--- config.mk ---
export PLATFORM = ihp-sg13g2
export DESIGN_NAME = regfile_scoreboard
export DESIGN_NICKNAME = d
export VERILOG_FILES = /design/src/rtl/regfile_scoreboard.sv
export SDC_FILE = /design/constraint.sdc
export NUM_CORES = 2
export LEC_CHECK = 0
export BUFFER_PORTS_ARGS = -buffer_cell sg13g2_buf_1
export CORE_MARGIN = 22
export CORE_UTILIZATION = 56
export CTS_CLUSTER_DIAMETER = 40
export DETAILED_ROUTE_END_ITERATION = 7
export GPL_ROUTABILITY_DRIVEN = 0
export HOLD_SLACK_MARGIN = 0.03
export PLACE_DENSITY = 0.78
export SLEW_MARGIN = 25
export SYNTH_ARGS = -nofsm -noshare
export SYNTH_HDL_FRONTEND = slang
export SYNTH_SLANG_ARGS = --single-unit
--- constraint.sdc ---
create_clock -name clk -period 19.7 [get_ports clk]
set_input_delay 1.97 -clock clk [delete_from_list [all_inputs] [get_ports clk]]
set_output_delay 1.97 -clock clk [all_outputs]
set_load 0.01 [all_outputs]
--- src/rtl/regfile_scoreboard.sv ---
// 32x32 register file with busy-bit scoreboard and combinational operand reads.
// Optional same-cycle write-back bypass: define REGFILE_WB_BYPASS_EN.
module regfile_scoreboard #(
    parameter int DATA_W = 32,
    parameter int ADDR_W = 5
) (
    input  logic                 clk,
    input  logic                 reset,
    input  logic [ADDR_W-1:0]    rs_addr,
    input  logic [ADDR_W-1:0]    rt_addr,
    output logic [DATA_W-1:0]    rs_data,
    output logic [DATA_W-1:0]    rt_data,
    input  logic                 iss_valid,
    input  logic [ADDR_W-1:0]    iss_dst,
    input  logic                 wb_valid,
    input  logic [ADDR_W-1:0]    wb_dst,
    input  logic [DATA_W-1:0]    wb_data,
    output logic                 stall,
    output logic [2**ADDR_W-1:0] busy_vec
);

    localparam int N = 2**ADDR_W;

    logic [DATA_W-1:0] r_regs [N];
    logic [N-1:0]      r_busy;

    logic w_rs_hit;
    logic w_rt_hit;
    logic w_rs_reiss;
    logic w_rt_reiss;
    logic w_rs_stall;
    logic w_rt_stall;

    always_ff @(posedge clk or posedge reset) begin
        if (reset) begin
            for (int i = 0; i < N; i++) begin
                r_regs[i] <= '0;
            end
            r_busy <= '0;
        end else begin
            if (wb_valid && (wb_dst != '0)) begin
                r_regs[wb_dst] <= wb_data;
            end
            // A new producer issued in the same cycle as a write-back keeps the bit set.
            for (int i = 1; i < N; i++) begin
                if (iss_valid && (iss_dst == ADDR_W'(i))) begin
                    r_busy[i] <= 1'b1;
                end else if (wb_valid && (wb_dst == ADDR_W'(i))) begin
                    r_busy[i] <= 1'b0;
                end
            end
        end
    end

`ifdef REGFILE_WB_BYPASS_EN
    assign w_rs_hit = wb_valid && (wb_dst == rs_addr) && (rs_addr != '0);
    assign w_rt_hit = wb_valid && (wb_dst == rt_addr) && (rt_addr != '0);
`else
    assign w_rs_hit = 1'b0;
    assign w_rt_hit = 1'b0;
`endif

    assign w_rs_reiss = iss_valid && (iss_dst == rs_addr);
    assign w_rt_reiss = iss_valid && (iss_dst == rt_addr);

    // A bypassed source only stalls if it is being re-issued this same cycle.
    assign w_rs_stall = (rs_addr != '0) && (w_rs_hit ? w_rs_reiss : r_busy[rs_addr]);
    assign w_rt_stall = (rt_addr != '0) && (w_rt_hit ? w_rt_reiss : r_busy[rt_addr]);

    assign stall    = w_rs_stall || w_rt_stall;
    assign busy_vec = r_busy;

    always_comb begin
        rs_data = r_regs[rs_addr];
        rt_data = r_regs[rt_addr];
        if (rs_addr == '0) begin
            rs_data = '0;
        end else if (w_rs_hit) begin
            rs_data = wb_data;
        end
        if (rt_addr == '0) begin
            rt_data = '0;
        end else if (w_rt_hit) begin
            rt_data = wb_data;
        end
    end

endmodule
==> flow_summary.yaml <==
run_status:
  failed_checks: "fanout limit"
  status: "complete, but fails checks"
synth:
  yosysWarningCount: 1
  yosysUniqueCellTypes: 34
  syn_avg_cell_area_sq_um: 26.2
  synth.yosys.seq_area_share_pct: 48.9
  synth_fp_nets: 3971
  synth-seq-cells: 1023
  syn_inst: 3915
  synthesis.area_sq_um: 102000
worst_setup_path:
  timing.critical_path.from: "rt_addr[0]"
  path_class: "input pin to primary output"
  cp-start-kind: "input pin"
  arrival_ns: 5.27
  critPathMaxFanout: 8
  endpoint_kind: "primary output"
  crit-reg2reg-launch: "busy_vec[8]$_DFFE_PP0P_"
  worstPathRequired_ns: 17.73
drt:
  via_count: 38500
  detail_route.drc_violations: 0
  drt-vias-per-instance: 8.32
  drt-wirelength-per-cell_um: 54.4
  drt.antenna.violating_nets: 0
  dr.pass1.iters: 7
  wl_um: 252000
  drt_iter0_drc: 3115
clock_tree:
  cts_num_sinks: 1023
  tritoncts: "built"
  post_cts_hold_buffer_count: 0
  post_cts.repair.setup_buffers: 0
  clkSlewWorstSetupHoldPaths_ns: 0.02
  ctsLongestPathBuffers: 4
  number_of_buffers_added_by_the_clock_tree_synthesis_step: 222
  worstSkewPairLatency_ns: 0.42
  h-tree-depth: 5
  ctsRootBufferMaster: "buf_16"
  post_cts_resized: 0
timing:
  timing.final.hold_violations: 0
  slew_headroom_pct: 48.8
  grt_setup_unrepaired: "no"
  clock.fmax_mhz: 138
  fanout_violations: 1
  worst_pin_slew_ns: 1.28
  finalClockSkew_ns: 0
  final.setup.tns_ns: 0
  final.period_utilization_pct: 36.7
  setup_violations: 0
  worst_hold_slack_ns: 0.327
  layout_min_cycle_time_ns: 7.24
  drv_slew: 0
power_and_ir_drop:
  power.switching_fraction_pct: 19.1
  p_sw_mw: 1.36
  pwr_density_cell_nw_per_um2: 62.4
  power.share.combinational_pct: 11.3
  cellInternalPower_mw: 5.77
  pwr-share-seq_pct: 49.9
  leakagePower_nw: 5200
  power.share.clock_pct: 38.8
  ir_worst_vdd_mv: 1.44
place:
  placedCellCount: 4270
  port_buffers: 151
  post_dp_cell_area_sq_um: 102000
  hpwl_um: 184000
global_route:
  grt_antenna_before_repair: 5
  grt_pass1_wl_um: 355000
  grt_pass1_vias: 38900
  grt_start_max_net_pins: 17
  globalRouteOverflowTotal: 0
  track_usage_pct: 14.2
hold_path:
  min_path_type: "flop to flop"
  min-delay-start: "busy_vec[16]$_DFFE_PP0P_"
floorplanning:
  initial_core_util_pct: 56.6
  core_box_area_sq_um: 181000
  floorplan.io_pins: 153
  fp.dieH_um: 472
  core.rowCount: 112
  die_x_um: 472
  tapCellCount: 0
  dieArea_sq_um: 222000
cells_and_area:
  post-route-cell-area_sq_um: 114000
  layout-area-overhead-vs-synth_pct: 11.7
  final_layout_size_suffix_gt1_share_pct: 7.18
  final_cell_count_no_fill: 4625
  num-nets-final: 4550
job:
  drv.max_cap_violation_count: 0
==> cells by family after synthesis <==
family	after synthesis	synth area share [%]
AND/OR/NAND/NOR	343	2.97
flip-flops	1023	48.9
other	1	0.00709
multiplexers	1603	36.9
AO/OA/AOI/OAI	400	4.33
buffers and inverters	545	6.85
==> critical path, stage by stage <==
cell and delay (ns):
buf_1 0.21, buf_1 0.31, buf_1 0.39, buf_1 0.39, buf_1 0.33, buf_1 0.25
buf_1 0.26, buf_1 0.30, mux4_1 0.31, a22oi_1 0.10, nand3b_1 0.11, a21o_1 0.19
buf_1 0.12
==> cells in the mapped netlist <==
library cell	count	area [sq um]
nand4_1	6	65.3
or2_1	21	191
dfrbpq_1	1023	50100
nor3_1	29	263
nand3b_1	12	152
buf_4	149	2160
or3_1	6	76.2
nor4_1	2	21.8
or4_1	1	14.5
o21ai_1	114	1030
nand2_1	35	254
nand2b_1	35	318
nor2b_2	1	12.7
buf_8	112	2640
a221oi_1	95	1380
inv_2	1	7.26
and2_1	25	227
inv_1	38	207
nand2_2	1	10.9
mux2_1	1167	21200
mux4_1	436	16600
buf_2	78	708
nor4_2	1	21.8
a21o_1	9	114
and3_1	15	191
a21oi_1	39	354
a22oi_1	143	1550
buf_1	165	1200
buf_16	2	90.7
nor2_2	1	10.9
nand3_1	16	145
tielo	1	7.26
nor2b_1	46	417
nor2_1	90	653
==> sequential cells by signal, summed over array words and instances (netlist names) <==
signal / flops
busy_vec: 31
r_regs: 992
==> cell usage in the layout, fill, tap and decap left out, types with 15 or more instances in the layout <==
cell type,synthesis,layout
nor2_1,90,90
nor3_1,29,29
or2_1,21,21
o21ai_1,114,114
a22oi_1,143,143
buf_1,165,861
buf_8,112,22
nor2b_1,46,46
mux2_1,1167,1167
mux4_1,436,436
a21oi_1,39,39
nand2b_1,35,35
inv_2,1,35
inv_4,0,20
dfrbpq_1,1023,1023
inv_1,38,64
and3_1,15,15
and2_1,25,25
buf_16,2,251
nand2_1,35,35
a221oi_1,95,95
nand3_1,16,16
==> cell type report <==
type	instances	area, sq um
diodes	2	10.9
clock buffers	273	11900
clock inverters	80	606
fillers	7601	66500
inverters	39	214
multi-input cells	2346	45300
flip-flops and latches	1023	50100
tie cells	1	7.26
repair buffers	861	6250
==> final timing paths <==
| path | endpoint | slack, ns | cells after the start |
|---|---|---|---|
| setup / recovery | rt_data[29] | 12.46 | 13 |
| hold / removal | busy_vec[16]$_DFFE_PP0P_ | 0.33 | 2 |
| setup reg to reg | busy_vec[8]$_DFFE_PP0P_ | 19.19 | 2 |
| hold reg to reg | busy_vec[16]$_DFFE_PP0P_ | 0.33 | 2 |
| max in group asynchronous | r_regs[130]$_DFFE_PP0P_ | 15.58 | 12 |
| min in group asynchronous | r_regs[628]$_DFFE_PP0P_ | 1.78 | 2 |
==> per-stage QoR <==
stage | worst slack (ns) | power, mW | util [%]
after floorplan | 0.397 | 4.32 | -
after global placement | 12.51 | 4.33 | 56.3
after detailed placement | 12.47 | 4.35 | 56.3
after CTS | 12.49 | 7.10 | 63.2
after global routing | 12.33 | 7.28 | 63.2
final | 12.46 | 7.14 | 63.2
==> per-layer routing <==
layer / vias up / wire, um / GRT usage [%]
Metal5: - / 366 / 0.0424
Metal4: 40 / 13300 / 0.947
Metal1: 17500 / - / -
Metal2: 19400 / 116000 / 31.9
Metal3: 1548 / 122000 / 24.6
==> power groups by stage <==
| stage | Clock (mW) | Sequential [mW] | Combinational, mW |
|---|---|---|---|
| 5_1_grt | 2.83 | 3.59 | 0.854 |
| 6_report | 2.77 | 3.57 | 0.806 |
| 3_5_place_dp | 0 | 3.57 | 0.785 |
| 4_1_cts | 2.75 | 3.55 | 0.795 |
| 3_3_place_gp | 0 | 3.56 | 0.773 |
| 2_1_floorplan | 0 | 3.69 | 0.632 |
Power figures use the tool's default switching activity.
